`config.mk`:
```
export PLATFORM = ihp-sg13g2
export DESIGN_NAME = mega_jsoc_cpu_oci_trace_capture
export DESIGN_NICKNAME = d
export VERILOG_FILES = /design/src/rtl/mega_jsoc_oci_trace_pkg.sv /design/src/rtl/mega_jsoc_oci_trace_fifo.sv /design/src/rtl/mega_jsoc_cpu_oci_trace_capture.sv
export SDC_FILE = /design/constraint.sdc
export NUM_CORES = 1
export LEC_CHECK = 0
export BUFFER_PORTS_ARGS = -buffer_cell sg13g2_buf_2
export CAP_MARGIN = 30
export CORE_MARGIN = 35
export CORE_UTILIZATION = 50
export CTS_CLUSTER_SIZE = 7
export DETAILED_ROUTE_END_ITERATION = 12
export PLACE_DENSITY = 0.72
export SYNTH_ARGS = -nofsm -noshare
export SYNTH_HDL_FRONTEND = slang
export SYNTH_SLANG_ARGS = --single-unit
```
`constraint.sdc`:
```
create_clock -name clk -period 2.3 [get_ports clk]
set_input_delay 0.23 -clock clk [delete_from_list [all_inputs] [get_ports clk]]
set_output_delay 0.23 -clock clk [all_outputs]
set_load 0.1 [all_outputs]
```
`src/rtl/mega_jsoc_oci_trace_pkg.sv`:
```
// Shared definitions for the OCI debug-trace capture path: state encoding,
// default widths and a width helper usable in constant expressions.
package mega_jsoc_oci_trace_pkg;

    typedef enum logic [1:0] {
        ST_CAPTURE = 2'd0,
        ST_FLUSH   = 2'd1,
        ST_ENDED   = 2'd2
    } trace_state_t;

    localparam int DEF_DATA_W = 30;
    localparam int DEF_CNT_W  = 4;
    localparam int DEF_DEPTH  = 16;
    localparam int DEF_DROP_W = 16;

    // Ceiling log2; returns 0 for values <= 1.
    function automatic int clog2_f(input int value);
        int r;
        r = 0;
        for (int i = 0; i < 31; i++) begin
            if ((1 << i) < value) r = i + 1;
        end
        return r;
    endfunction

endpackage

```
`src/rtl/mega_jsoc_oci_trace_fifo.sv`:
```
// Trace fragment storage: circular buffer with an extra pointer bit so that
// occupancy is the plain pointer difference. overwrite_oldest advances the
// read pointer without a reader so a full buffer can keep the newest data.
module mega_jsoc_oci_trace_fifo
    import mega_jsoc_oci_trace_pkg::*;
#(
    parameter int WIDTH = DEF_DATA_W + DEF_CNT_W,
    parameter int DEPTH = DEF_DEPTH
) (
    input  logic                      clk,
    input  logic                      reset_n,
    input  logic                      push,
    input  logic                      pop,
    input  logic                      overwrite_oldest,
    input  logic [WIDTH-1:0]          wdata,
    output logic [WIDTH-1:0]          rdata,
    output logic [clog2_f(DEPTH):0]   level,
    output logic                      empty,
    output logic                      full
);

    localparam int AW = clog2_f(DEPTH);

    logic [WIDTH-1:0] mem [DEPTH];
    logic [AW:0]      wr_ptr;
    logic [AW:0]      rd_ptr;

    // Storage is not reset; rd_valid masks whatever the head holds after reset.
    always_ff @(posedge clk) begin
        if (push) mem[wr_ptr[AW-1:0]] <= wdata;
    end

    // Pointer update; the read side moves on a real pop or when the oldest entry is sacrificed.
    always_ff @(posedge clk or negedge reset_n) begin
        if (!reset_n) begin
            wr_ptr <= '0;
            rd_ptr <= '0;
        end else begin
            if (push) wr_ptr <= wr_ptr + 1'b1;
            if (pop || overwrite_oldest) rd_ptr <= rd_ptr + 1'b1;
        end
    end

    assign level = wr_ptr - rd_ptr;
    assign empty = (wr_ptr == rd_ptr);
    assign full  = (wr_ptr[AW] != rd_ptr[AW]) && (wr_ptr[AW-1:0] == rd_ptr[AW-1:0]);
    assign rdata = mem[rd_ptr[AW-1:0]];

endmodule

```
`src/rtl/mega_jsoc_cpu_oci_trace_capture.sv`:
```
// OCI debug-trace capture: qualifies fragments from the trace packer, queues
// them for the host-side unloader, accounts for lost fragments and runs the
// end-of-test flush handshake (CAPTURE -> FLUSH -> ENDED -> arm -> CAPTURE).
// Reader handshake: rd_data is offered whenever rd_valid is high and is held
// stable until the cycle rd_ready is also high, which pops it.
module mega_jsoc_cpu_oci_trace_capture
    import mega_jsoc_oci_trace_pkg::*;
#(
    parameter int DATA_W    = DEF_DATA_W,
    parameter int CNT_W     = DEF_CNT_W,
    parameter int DEPTH     = DEF_DEPTH,
    parameter bit WRAP_MODE = 1'b0,
    parameter int DROP_W    = DEF_DROP_W
) (
    input  logic                      clk,
    input  logic                      reset_n,
    input  logic                      dct_valid,
    input  logic [DATA_W-1:0]         dct_buffer,
    input  logic [CNT_W-1:0]          dct_count,
    input  logic                      test_ending,
    input  logic                      arm,
    input  logic                      rd_ready,
    output logic                      rd_valid,
    output logic [CNT_W+DATA_W-1:0]   rd_data,
    output logic [clog2_f(DEPTH):0]   level,
    output logic                      overflow,
    output logic [DROP_W-1:0]         drop_count,
    output logic                      test_has_ended,
    output logic [1:0]                dbg_state
);

    localparam int LW = clog2_f(DEPTH) + 1;

    trace_state_t state;
    logic         fifo_empty;
    logic         fifo_full;
    logic         accept;
    logic         pop;
    logic         lost;
    logic         fifo_push;
    logic         overwrite;
    logic         flush_done;

    // Empty fragments carry no trace slots and are not treated as losses.
    assign accept     = (state == ST_CAPTURE) && dct_valid && (dct_count != '0);
    assign pop        = rd_valid && rd_ready;
    assign lost       = accept && fifo_full && !pop;
    assign fifo_push  = accept && (!fifo_full || pop || WRAP_MODE);
    assign overwrite  = lost && WRAP_MODE;
    // Nothing is written during FLUSH, so the next level is level minus any pop.
    assign flush_done = (level == '0) || ((level == LW'(1)) && pop);

    mega_jsoc_oci_trace_fifo #(
        .WIDTH (CNT_W + DATA_W),
        .DEPTH (DEPTH)
    ) u_fifo (
        .clk              (clk),
        .reset_n          (reset_n),
        .push             (fifo_push),
        .pop              (pop),
        .overwrite_oldest (overwrite),
        .wdata            ({dct_count, dct_buffer}),
        .rdata            (rd_data),
        .level            (level),
        .empty            (fifo_empty),
        .full             (fifo_full)
    );

    assign rd_valid  = !fifo_empty;
    assign dbg_state = state;

    // Capture/flush sequencing with test_has_ended registered alongside the state.
    always_ff @(posedge clk or negedge reset_n) begin
        if (!reset_n) begin
            state          <= ST_CAPTURE;
            test_has_ended <= 1'b0;
        end else begin
            case (state)
                ST_CAPTURE: begin
                    if (test_ending) state <= ST_FLUSH;
                end
                ST_FLUSH: begin
                    if (flush_done) begin
                        state          <= ST_ENDED;
                        test_has_ended <= 1'b1;
                    end
                end
                ST_ENDED: begin
                    if (arm) begin
                        state          <= ST_CAPTURE;
                        test_has_ended <= 1'b0;
                    end
                end
                default: begin
                    state          <= ST_CAPTURE;
                    test_has_ended <= 1'b0;
                end
            endcase
        end
    end

    // Loss accounting: sticky flag plus saturating counter, cleared only by arm in ENDED.
    always_ff @(posedge clk or negedge reset_n) begin
        if (!reset_n) begin
            overflow   <= 1'b0;
            drop_count <= '0;
        end else if (state == ST_ENDED && arm) begin
            overflow   <= 1'b0;
            drop_count <= '0;
        end else if (lost) begin
            overflow <= 1'b1;
            if (drop_count != '1) drop_count <= drop_count + 1'b1;
        end
    end

endmodule

```
-- Word-level counts from Yosys, hierarchy flattened
Memories as Yosys holds them, arrays and structs flattened.
Index checks and enable logic that the tools add are counted.
- word-level logic and storage cells: 58
- memories kept: 1
- flip-flop bits (word level): 30
- output and inout port bits: 60
- memory bits (writable): 544
- muxes and demuxes: 14
- equality and inequality tests: 10
- reductions and logical operators: 22
- bitwise operators: 1
- $add $sub $neg: 4
- memories (memory ; words ; bits a word ; rd ports ; clocked after memory_dff ; write ports ; RTL line ; text):
    u_fifo.mem ; 16 ; 34 ; 1 ; 0 ; 1 ; mega_jsoc_oci_trace_fifo.sv:24 ; logic [WIDTH-1:0] mem [DEPTH];
- operators with widths (operator ; number):
    $mux 16 ; 3
    $add 16x1->16 const B ; 1
    $ne 16x16->1 const B ; 1
    $add 5x1->5 const B ; 2
    $logic_and 1x1->1 ; 9
    $mux 1 ; 6
    $mux 2 ; 3
    $ne 2x2->1 const B ; 3
    $pmux 2 s3 ; 1
    $reduce_and 3->1 ; 2
    $eq 5x1->1 const B ; 1
    $eq 5x5->1 ; 1
    $logic_not 5->1 ; 1
    $sub 5x5->5 ; 1
    $eq 4x4->1 ; 1
    $reduce_bool 2->1 ; 2
    $reduce_bool 4->1 ; 1
    $logic_not 1->1 ; 3
    $pmux 1 s3 ; 1
    $eq 2x1->1 const B ; 1
    $eq 2x2->1 const B ; 1
    $logic_not 2->1 ; 1
    $logic_or 1x1->1 ; 2
    $reduce_and 2->1 ; 1
    2 further kinds ; 2

-- Longest topological paths before layout
Gate-level depths: netlist of the first run.
- depth in word-level cells: 7
- gate-level depth with buffers: 11
- gate-level depth less buffers: 7

-- Cells and area by module
From an unflattened synthesis of the first run, not the netlist that was laid out.
- cells, all modules: 1714
- area total of the unflattened synthesis: 49183.8 um2
- modules (own cells, without submodules) (module ; cells each ; area an instance (um2) ; times used):
    mega_jsoc_oci_trace_fifo ; 1598 ; 47208.1 ; 1
    mega_jsoc_cpu_oci_trace_capture ; 116 ; 1975.7 ; 1

-- Worst setup path before layout of the first run
Ideal clock, no wire load.
- kind: reg-to-reg
- start: register u_fifo.rd_ptr[0]
- end: register u_fifo.rd_ptr[4]
- data arrival time: 2059 ps
- data required time: 2177 ps
- stages on the path, launching flop included: 9
- path slack: 119 ps
- cells stage by stage: dfrbpq_1 > buf_4 > xor2_1 > nor4_2 > nand2_1 > nand3_1 > nor2_1 > nand3_1 > xnor2_1
- cells in the longest elaborated chain, start to end: 3
- elaborated cells on any way between the ends: 4
- those cells by class: add/sub: 1; eq/ne: 1; reduce/logical: 2
- ends and longest elaborated chain (item ; RTL line ; text):
    from (decl) ; mega_jsoc_oci_trace_fifo.sv:26 ; logic [AW:0] rd_ptr;
    from (signal assigned) ; mega_jsoc_oci_trace_fifo.sv:40 ; if (pop || overwrite_oldest) rd_ptr <= rd_ptr + 1'b1;
    $eq 5x5->1 ; mega_jsoc_oci_trace_fifo.sv:45 ; assign empty = (wr_ptr == rd_ptr);
    $logic_not 1->1 ; mega_jsoc_cpu_oci_trace_capture.sv:69 ; assign rd_valid = !fifo_empty;
    net rd_valid ; mega_jsoc_cpu_oci_trace_capture.sv:23 ; output logic rd_valid,
    $logic_and 1x1->1 ; mega_jsoc_cpu_oci_trace_capture.sv:46 ; assign pop = rd_valid && rd_ready;
The timed path passes the listed nets, and every way through them passes these cells.
A chain may end at the register's enable or synchronous reset.

-- Worst setup path after layout of the first run
- start: register u_fifo.rd_ptr[0]
- end: output rd_data[13]
- cells in the longest elaborated chain, start to end: 1
- ends and longest elaborated chain (item ; RTL line ; text):
    $mem_v2 16x34 ; n/a ;
    to (decl) ; mega_jsoc_cpu_oci_trace_capture.sv:24 ; output logic [CNT_W+DATA_W-1:0] rd_data,
Every way passes these cells.

==> results by group, run 1 <==
Drt
  • Via total after detailed routing: 14800
  • Routed Metal3 length: 40.5 mm
  • Number of design-rule violations left by the first detailed-router iteration: 615
  • Ratio of routed vias to standard cells: 6.06
  • Metal2 WL: between 40 and 50 mm
  • DRC violation count after routing: 0
  • Post-detailed-route count of antenna-violating nets: 0
  • Total length of routed Metal4 wires: roughly 780 um
  • Final wirelength: 87.4 mm
  • Number of detailed-route iterations in the first pass: 5
  • Routed wire length per instance: around 36 um

Power and ir drop
  • Net switching power: 9.90 mW
  • Share of total power in the clock network: 24.5%
  • Highest ir drop seen on vdd: 9880 uV
  • Reported leakage power: between 2000 and 3000 nW
  • Relative contribution of combinational cells to total power: between 20 and 30%
  • Switching share of total power: between 20% and 30%
  • Internal power: about 32 mW
  • Power density over the cells: 720 mW/mm2
  • Relative contribution of sequential cells to total power: 47.4%

GRT
  • Maximum number of pins on one net before global-route repair: 17
  • Grt total ovfl: 0
  • Metal4 usage: less than 1%
  • First-pass GRT wire length: 130 mm
  • Most used routing layer in global routing: Metal2
  • Metal2 usage: 18.0%
  • GRT Resource Usage Total: 7.67%
  • Global routing usage on Metal3: 13.1%
  • Initial antenna violation count: 0
  • Number of global-route vias before repair: 16600

CTS
  • Clock latency reported for the late side of the worst-skew pair: 0.34 ns
  • Number of setup buffers added after CTS: 0
  • Clock tree root driver cell: buf_16
  • TritonCTS clock tree: done
  • Cts bufs inserted: 99
  • CTS sink count: between 500 and 600
  • Number of H-tree levels: 4
  • Number of hold-repair buffers added at the cts stage: 0
  • Clock Path Buffers: 3
  • Clk pin slew, worst setup/hold paths: 0.02 ns

Synthesis
  • Post-synthesis mux area share: 33.7%
  • Share of the synthesized netlist area taken by xor and xnor gates: 0.925%
  • Main area contributors after synthesis: dfrbpq_1 58%, mux2_1 20%, mux4_1 13%
  • Total of warnings raised by yosys: 1
  • Count of distinct cell types in the synthesized netlist: 35
  • Main combinational cell family by area after synthesis: multiplexers
  • Top-area cell type share of the netlist area: 57.8%
  • Most common library cells after synthesis: 574 x dfrbpq_1, 546 x mux2_1, 170 x mux4_1, 114 x buf_1, 30 x buf_8
  • Most frequent cell after synthesis: dfrbpq_1
  • Cell type with the largest total area after synthesis: dfrbpq_1
  • Register area share after synthesis: between 50 and 60%
  • Top FF cell, synth: dfrbpq_1
  • Cell area after technology mapping: about 0.049 mm2
  • Simple-gate portion of the synthesized area: 1.88%
  • Synthesized area per cell: just under 30 um2
  • Seq cells post-synth: 574
  • Synthesized instance count: 1643
  • Share of the synthesized area in compound gates (AO/OA/AOI/OAI): 0.313%

Layout
  • Layout cell share with drive strength beyond 1: between 10% and 20%
  • Post-layout util: 61.3%
  • Relative area change from synthesis to final layout: 20.3%
  • # diodes: 0
  • NumNets Final: 2475

Place
  • Routability-driven placement congestion ratio: roughly 0.5
  • Detailed placer's ending HPWL: ~65 mm
  • Port bufs: 99

Die
  • Std-Cell Rows: 81
  • Core area: 0.0954 mm2
  • Vertical die dimension: around 380 um
  • Die X-Extent: around 380 um
  • Top-level I/O count: 100
  • Floorplan die area: 0.146 mm2
  • Starting Density: roughly half
  • Tap Count: 0

STA
  • Tmin final: 2.17 ns
  • Achievable Freq: ~460 MHz
  • Endpoints failing hold: 0
  • Tcrit/Tclk final: 94.2%
  • Worst-margin pin slew: 0.611 ns
  • Worst max-slew margin expressed relative to the limit: 75.6%
  • Setup Viol. Count Final: 0
  • Final Max Slew Viols: 0
  • Max-fanout violation count: 1
  • Fin Setup TNS: 0 ns
  • Setup repair after global routing missed its margin: no
  • Worst-case clock skew: 0.00640 ns

Setup path
  • Required arrival time at the worst endpoint: 2.07 ns
  • Register-to-Register Setup Slack: 0.28 ns
  • Kind of launch point of the worst setup path: flip-flop
  • Largest fanout on the critical path: 8
  • Endpoint kind of the worst setup timing path: output pin
  • Type of the worst setup path: reg -> out
  • CP Data Arrival Time: 1.94 ns
  • Depth of the worst register-to-register path: 7

Status
  • Violated checks: max-fanout violations
  • Outcome: finished with violations

Flow run
  • Max Cap Viol: 0

Worst hold path
  • Worst min path class: in -> reg
  • Number of cells on the worst hold path: 2
-- layout make-up --
class | instances | area [um2]
Multi-Input combinational cell | 862 | 17900
Clock buffer | 113 | 5130
Timing Repair Buffer | 339 | 3300
Fill cell | 4263 | 36900
Tie cell | 544 | 3950
Inverter | 15 | 81.6
Sequential cell | 574 | 28100
-- path summary, 6_finish.rpt --
| path | to | startpoint |
|---|---|---|
| min in group asynchronous | dbg_state[1] | reset_n |
| max reg2reg | u_fifo.mem[6][2] | u_fifo.rd_ptr[0] |
| min | u_fifo.mem[15][21] | dct_buffer[21] |
| min reg2reg | u_fifo.wr_ptr[4] | u_fifo.wr_ptr[4] |
| max in group asynchronous | drop_count[7] | reset_n |
| max | rd_data[13] | u_fifo.rd_ptr[0] |
-- metrics by stage --
stage                     instances  setup WS, ns  power, mW  hold WS, ns  area [um2]
final                          2447         0.134       42.1       0.0975       58500
after detailed placement       2334         0.227       31.9        0.281       53300
after CTS                      2447        0.0274       42.3       0.0390       58400
after global routing           2447       0.00927       43.4       0.0285       58500
after global placement         2334         0.285       31.7        0.283       53300
after floorplan                2186         0.119       28.9        0.268       52600
-- logic make-up (layout without fill, tap and decap cells) --
group / count (synthesis) / after routing
mux: 716 / 716
flops: 574 / 574
buf+inv: 206 / 467
simple gates: 100 / 100
xor+xnor: 31 / 31
compound gates: 15 / 15
other cells: 1 / 544
-- power by group through the flow --
| stage | clock network [mW] | registers (mW) | logic, mW |
|---|---|---|---|
| 2_1_floorplan | 0 | 19.7 | 9.18 |
| 3_3_place_gp | 0 | 20.0 | 11.7 |
| 3_5_place_dp | 0 | 20.1 | 11.8 |
| 4_1_cts | 10.4 | 20.0 | 11.9 |
| 5_1_grt | 10.8 | 20.2 | 12.4 |
| 6_report | 10.3 | 20.0 | 11.8 |
-- registers in the layout (all words and copies together), names as in the netlist --
signal,flops
u_fifo.mem,544
drop_count,16
u_fifo.rd_ptr,5
u_fifo.wr_ptr,5
dbg_state,2
overflow,1
test_has_ended,1
-- worst max-delay path, stage by stage (launching register included) --
cell and delay [ns]:
dfrbpq_1 0.30, buf_4 0.22, buf_1 0.30, mux4_1 0.30
mux4_1 0.25, buf_2 0.22
-- routing by layer --
layer   up-vias  part of all wire (%)
Metal2     6996                    53
Metal1     7724                     -
Metal4        0                  0.89
Metal5        -                     0
Metal3      106                    46
-- repair_timing --
action	4_1_cts	5_1_grt
resized for setup	14	17
endpoints found under the setup margin	18	26
cloned	0	0
-- cells in the final DEF (no fill, tap or decap), types with 4 or more instances in the layout --
cell        n
buf_8       4
nor2_1     23
xor2_1      9
mux2_1    546
dfrbpq_1  574
nor3_1      8
inv_1      15
tiehi     544
a22oi_1     4
xnor2_1    22
buf_1     161
and4_1      5
buf_4      18
mux4_1    170
buf_16    123
nor2b_1     5
nand2_1    16
nand3_1    15
and2_1      8
o21ai_1     7
buf_2     146
(Power assumes the default switching activity.)
==> run 2, diff against run 1 <==
clock period = 2.4 ns   (was 2.3 ns; I/O delays follow)
==> run 2 against run 1 <==
Against the previous run: the flow still finishes with violations (max-fanout violations); clock skew down 0.0013 ns; final cell count down 0.12%; utilization down 0.33 points; combinational power down 7%; die area unchanged; register-to-register slack better by 0.04 ns; clock power down 4%; power down 5.1%; setup slack better by 0.0085 ns; sequential share of layout area up 0.26 points; critical path type unchanged; critical endpoint is now rd_data[0]; largest cell class unchanged; largest power group unchanged.
==> results by group, run 2 (synthesis gave the netlist of run 1 again) <==
CTS
  • Number of setup buffers added after CTS: 0
  • Clock tree root driver cell: buf_16
  • Clock latency reported for the late side of the worst-skew pair: between 0.3 and 0.4 ns
  • Clk pin slew, worst setup/hold paths: approximately 0.02 ns
  • Number of H-tree levels: 4
  • CTS sink count: 574
  • Cts bufs inserted: 99
  • Number of hold-repair buffers added at the cts stage: 0
  • TritonCTS clock tree: done
  • Clock Path Buffers: 3

Place
  • Setup slack at placement: 0.240 ns
  • Cell count after placement: ~2300
  • Port bufs: 99
  • Detailed placer's ending HPWL: about 64 mm
  • Routability-driven placement congestion ratio: 0.508
  • Post-place instance area: 0.0530 mm2

Drt
  • Metal2 WL: 46.4 mm
  • Number of detailed-route iterations in the first pass: 4
  • Routed wire length per instance: 35.5 um
  • Routed Metal3 length: roughly 40 mm
  • Via total after detailed routing: 14900
  • Ratio of routed vias to standard cells: 6.10
  • Number of design-rule violations left by the first detailed-router iteration: 589
  • Total length of routed Metal4 wires: 682 um
  • Post-detailed-route count of antenna-violating nets: 0
  • Final wirelength: 86.7 mm
  • DRC violation count after routing: 0

Die
  • Vertical die dimension: ~380 um
  • Tap Count: 0
  • Core area: 0.0954 mm2
  • Starting Density: 51.0%
  • Top-level I/O count: 100
  • Std-Cell Rows: 81
  • Floorplan die area: 0.146 mm2
  • Die X-Extent: 382 um

Setup path
  • Crit-path slowest cell: buf_1
  • Largest fanout on the critical path: 8
  • Register-to-Register Setup Slack: 0.32 ns
  • Most frequent CP cell: buf_1
  • Cell class contributing the biggest share of worst-path delay: buffers and inverters
  • Depth of the worst register-to-register path: 8
  • Peak per-stage delay on the critical path: 0.28 ns
  • Worst reg2reg path startpoint: u_fifo.rd_ptr[1]
  • Critical path buffers and inverters: 4
  • Kind of launch point of the worst setup path: flip-flop
  • Endpoint kind of the worst setup timing path: output pin
  • Worst setup path startpoint: u_fifo.rd_ptr[1]
  • CP Cell Sequence: buf_1 > buf_1 > buf_1 > mux4_1 > mux4_1 > buf_2
  • RR Endpoint: u_fifo.mem[14][13]
  • Worst setup path endpoint: rd_data[0]
  • CP Data Arrival Time: roughly 2 ns
  • Total number of cells along the worst setup path: 6
  • Required arrival time at the worst endpoint: 2.16 ns
  • Type of the worst setup path: reg -> out

Layout
  • # diodes: 0
  • Filler instances: 4292
  • Most common cell after layout, fill and taps aside: dfrbpq_1
  • Total area of sequential cells: 0.0281 mm2
  • Relative area change from synthesis to final layout: 19.6%
  • Layout cell share with drive strength beyond 1: 11.3%
  • Final instance count without filler cells: 2444
  • Design area: 0.0582 mm2
  • NumNets Final: between 2000 and 2500
  • Post-layout util: 61.0%
  • Max reg flops: 544
  • Area of combinational cells with multiple inputs: 0.0179 mm2
  • Commonest cells after routing, fill and taps aside: 574 x dfrbpq_1, 546 x mux2_1, 544 x tiehi

Flow run
  • Max Cap Viol: 0

STA
  • Setup repair after global routing missed its margin: no
  • Endpoints failing hold: 0
  • Fin Setup TNS: 0 ns
  • Max-fanout violation count: 1
  • Slack of the critical path: 0.143 ns
  • Worst-margin pin slew: 0.547 ns
  • Setup Viol. Count Final: 0
  • Final Max Slew Viols: 0
  • Worst-case clock skew: 0.00506 ns
  • Tmin final: 2.26 ns
  • Tcrit/Tclk final: 94.0%
  • Worst max-slew margin expressed relative to the limit: 78.2%
  • Achievable Freq: 443 MHz
  • Hold_ws: 0.0964 ns

GRT
  • Maximum number of pins on one net before global-route repair: 17
  • First-pass GRT wire length: 131 mm
  • Grt total ovfl: 0
  • Initial antenna violation count: 0
  • Number of global-route vias before repair: 16700
  • GRT Resource Usage Total: 7.58%

Status
  • Violated checks: max-fanout violations
  • Outcome: finished with violations

Power and ir drop
  • Pwr Total: between 30 and 40 mW
  • Power density over the cells: 687 mW/mm2
  • Highest ir drop seen on vdd: 8590 uV
  • Reported leakage power: 2790 nW

Worst hold path
  • Worst min path class: in -> async
==> run 2: where the power goes <==
part           switching, mW  internal [mW]
logic                   5.06           5.89
clock network           3.04           6.82
registers               1.26           17.9
==> run 2: what timing repair did <==
action | CTS | global route
gates cloned | 0 | 0
pin swaps | 0 | 0
resized for setup | 5 | 9
endpoints found under the setup margin | 9 | 15
==> run 2: routing by layer <==
metal	part of all wire, %	track usage, %	vias to the layer above
Metal3	46	12.7	105
Metal4	0.79	0.0113	5
Metal2	54	18.1	7077
Metal1	-	-	7715
Metal5	0.0081	0	-
==> run 2: cell type report <==
class	count	area share [%]
tie cells	544	6.79
repair buffers	336	5.14
inverters	15	0.140
multi-input cells	862	30.8
clock buffers	113	8.81
flip-flops and latches	574	48.3
==> run 2: worst min-delay path by stage <==
stage                                 from                to  slack [ns]  cells past startpoint
after global placement    u_fifo.wr_ptr[4]  u_fifo.wr_ptr[4]        0.28                      1
after floorplan           u_fifo.wr_ptr[4]  u_fifo.wr_ptr[4]        0.27                      1
after CTS                          reset_n    drop_count[14]        0.03                      1
after global routing               reset_n    drop_count[14]        0.04                      1
final                              reset_n    drop_count[14]         0.1                      1
after detailed placement  u_fifo.wr_ptr[4]  u_fifo.wr_ptr[4]        0.30                      1
==> run 3, diff against run 2 <==
CORE_UTILIZATION = 60   (was 50)
PLACE_DENSITY = 0.84   (was 0.72)
RECOVER_POWER = 50   (was unset)
==> run 3 against run 2 <==
Against the previous run: the flow still finishes with violations (max-fanout violations); via count rose by 1.9%; clock skew rose by 0.0036 ns; cell area fell by 0.68%; worst hold slack improved by 0.014 ns; largest cell class unchanged; largest power group unchanged.
==> results by group, run 3 (synthesis gave the netlist of run 1 again) <==
Status
  • Outcome: finished with violations
  • Violated checks: max-fanout violations

Setup path
  • Cell class contributing the biggest share of worst-path delay: buffers and inverters
  • CP Data Arrival Time: 2.06 ns
  • Kind of launch point of the worst setup path: flip-flop
  • Critical path buffers and inverters: 4
  • Type of the worst setup path: reg -> out
  • Most frequent CP cell: buf_2
  • Endpoint kind of the worst setup timing path: output pin
  • CP Cell Sequence: buf_4 > buf_2 > buf_2 > mux4_1 > mux4_1 > buf_2
  • Peak per-stage delay on the critical path: 0.30 ns
  • Worst setup path startpoint: u_fifo.rd_ptr[0]
  • Largest fanout on the critical path: 8
  • Worst reg2reg path startpoint: u_fifo.rd_ptr[3]
  • Required arrival time at the worst endpoint: about 2.2 ns
  • Crit-path slowest cell: dfrbpq_1

STA
  • Achievable Freq: 435 MHz
  • Final Max Slew Viols: 0
  • Worst-case clock skew: 0.00861 ns
  • Setup repair after global routing missed its margin: no
  • Setup Viol. Count Final: 0
  • Worst max-slew margin expressed relative to the limit: about four fifths
  • Max-fanout violation count: 1
  • Endpoints failing hold: 0
  • Tmin final: ~2.3 ns
  • Worst-margin pin slew: 0.539 ns
  • Slack of the critical path: roughly 0.1 ns
  • Fin Setup TNS: 0 ns
  • Tcrit/Tclk final: 95.7%

GRT
  • GRT Resource Usage Total: 8.99%
  • Initial antenna violation count: 0
  • Number of global-route vias before repair: 16700
  • First-pass GRT wire length: 133 mm
  • Grt total ovfl: 0
  • Maximum number of pins on one net before global-route repair: 17

Die
  • Core area: between 0.07 and 0.08 mm2
  • Top-level I/O count: 100
  • Die X-Extent: 355 um
  • Starting Density: between 60% and 70%
  • Vertical die dimension: 355 um
  • Tap Count: 0
  • Std-Cell Rows: 74
  • Floorplan die area: 0.126 mm2

Drt
  • Ratio of routed vias to standard cells: 6.25
  • Final wirelength: 88.6 mm
  • Routed Metal3 length: 40.6 mm
  • Routed wire length per instance: 36.4 um
  • Number of detailed-route iterations in the first pass: 5
  • DRC violation count after routing: 0
  • Total length of routed Metal4 wires: 1.41 mm
  • Number of design-rule violations left by the first detailed-router iteration: ~690
  • Post-detailed-route count of antenna-violating nets: 0
  • Metal2 WL: 46.5 mm
  • Via total after detailed routing: about 15000

Place
  • Routability-driven placement congestion ratio: 0.522
  • Detailed placer's ending HPWL: 62.8 mm
  • Post-place instance area: between 0.05 and 0.06 mm2
  • Setup slack at placement: between 0.3 and 0.4 ns
  • Port bufs: 99

Power and ir drop
  • Highest ir drop seen on vdd: 16300 uV
  • Reported leakage power: 1850 nW
  • Pwr Total: ~40 mW
  • Power density over the cells: 689 mW/mm2

Layout
  • Max reg flops: ~540
  • # diodes: 0
  • Commonest cells after routing, fill and taps aside: 574 x dfrbpq_1, 546 x mux2_1, 544 x tiehi
  • Most common cell after layout, fill and taps aside: dfrbpq_1
  • Design area: 0.0578 mm2
  • NumNets Final: 2459
  • Filler instances: 2931
  • Post-layout util: between 70 and 80%
  • Relative area change from synthesis to final layout: 18.8%
  • Layout cell share with drive strength beyond 1: 9.75%

Worst hold path
  • Worst min path class: in -> reg
  • Launch point of the worst hold path: dct_buffer[18]

CTS
  • Clock tree root driver cell: buf_16
  • Cts bufs inserted: 99
  • Clock Path Buffers: 3
  • Number of hold-repair buffers added at the cts stage: 0
  • Total of cells resized after clock tree synthesis: 2
  • Number of setup buffers added after CTS: 0
  • Number of H-tree levels: 4
  • Clock latency reported for the late side of the worst-skew pair: 0.33 ns
  • CTS sink count: 574
  • TritonCTS clock tree: done
  • Clk pin slew, worst setup/hold paths: roughly 0.020 ns

Flow run
  • Max Cap Viol: 0
## run 3: final cells by class
| class | instances | area [um2] | share of cell area, % |
|---|---|---|---|
| sequential | 574 | 28100 | 48.7 |
| multi-input combinational | 862 | 17900 | 30.9 |
| clock buffer | 113 | 5130 | 8.87 |
| tie | 544 | 3950 | 6.83 |
| timing repair buffer | 323 | 2620 | 4.54 |
| inverter | 15 | 81.6 | 0.141 |
## run 3: metal layers
metal   track usage (%)  part of all wire [%]
Metal2             21.5                    53
Metal3             15.0                    46
Metal4           0.0561                   1.6
Metal5                0                 0.016
## run 3: final timing paths
kind                                 endpoint  slack, ns  cells after the start
max in group asynchronous    u_fifo.rd_ptr[0]       1.68                      3
min reg2reg                          overflow       0.30                      2
min                        u_fifo.mem[15][18]       0.11                      2
max                               rd_data[15]       0.10                      6
max reg2reg                 u_fifo.mem[11][9]       0.13                      7
min in group asynchronous       drop_count[1]       0.19                      1
## run 3: power by group
part / internal [mW] / switching [mW]
Clock: 6.82 / 3.06
Sequential: 17.9 / 1.37
Combinational: 5.60 / 5.07
## run 3: metrics by stage
stage / hold slack (ns) / cells
floorplan: 0.268 / 2186
global placement: 0.279 / 2318
detailed placement: 0.293 / 2318
CTS: 0.0495 / 2431
global route: 0.0523 / 2431
finish: 0.110 / 2431
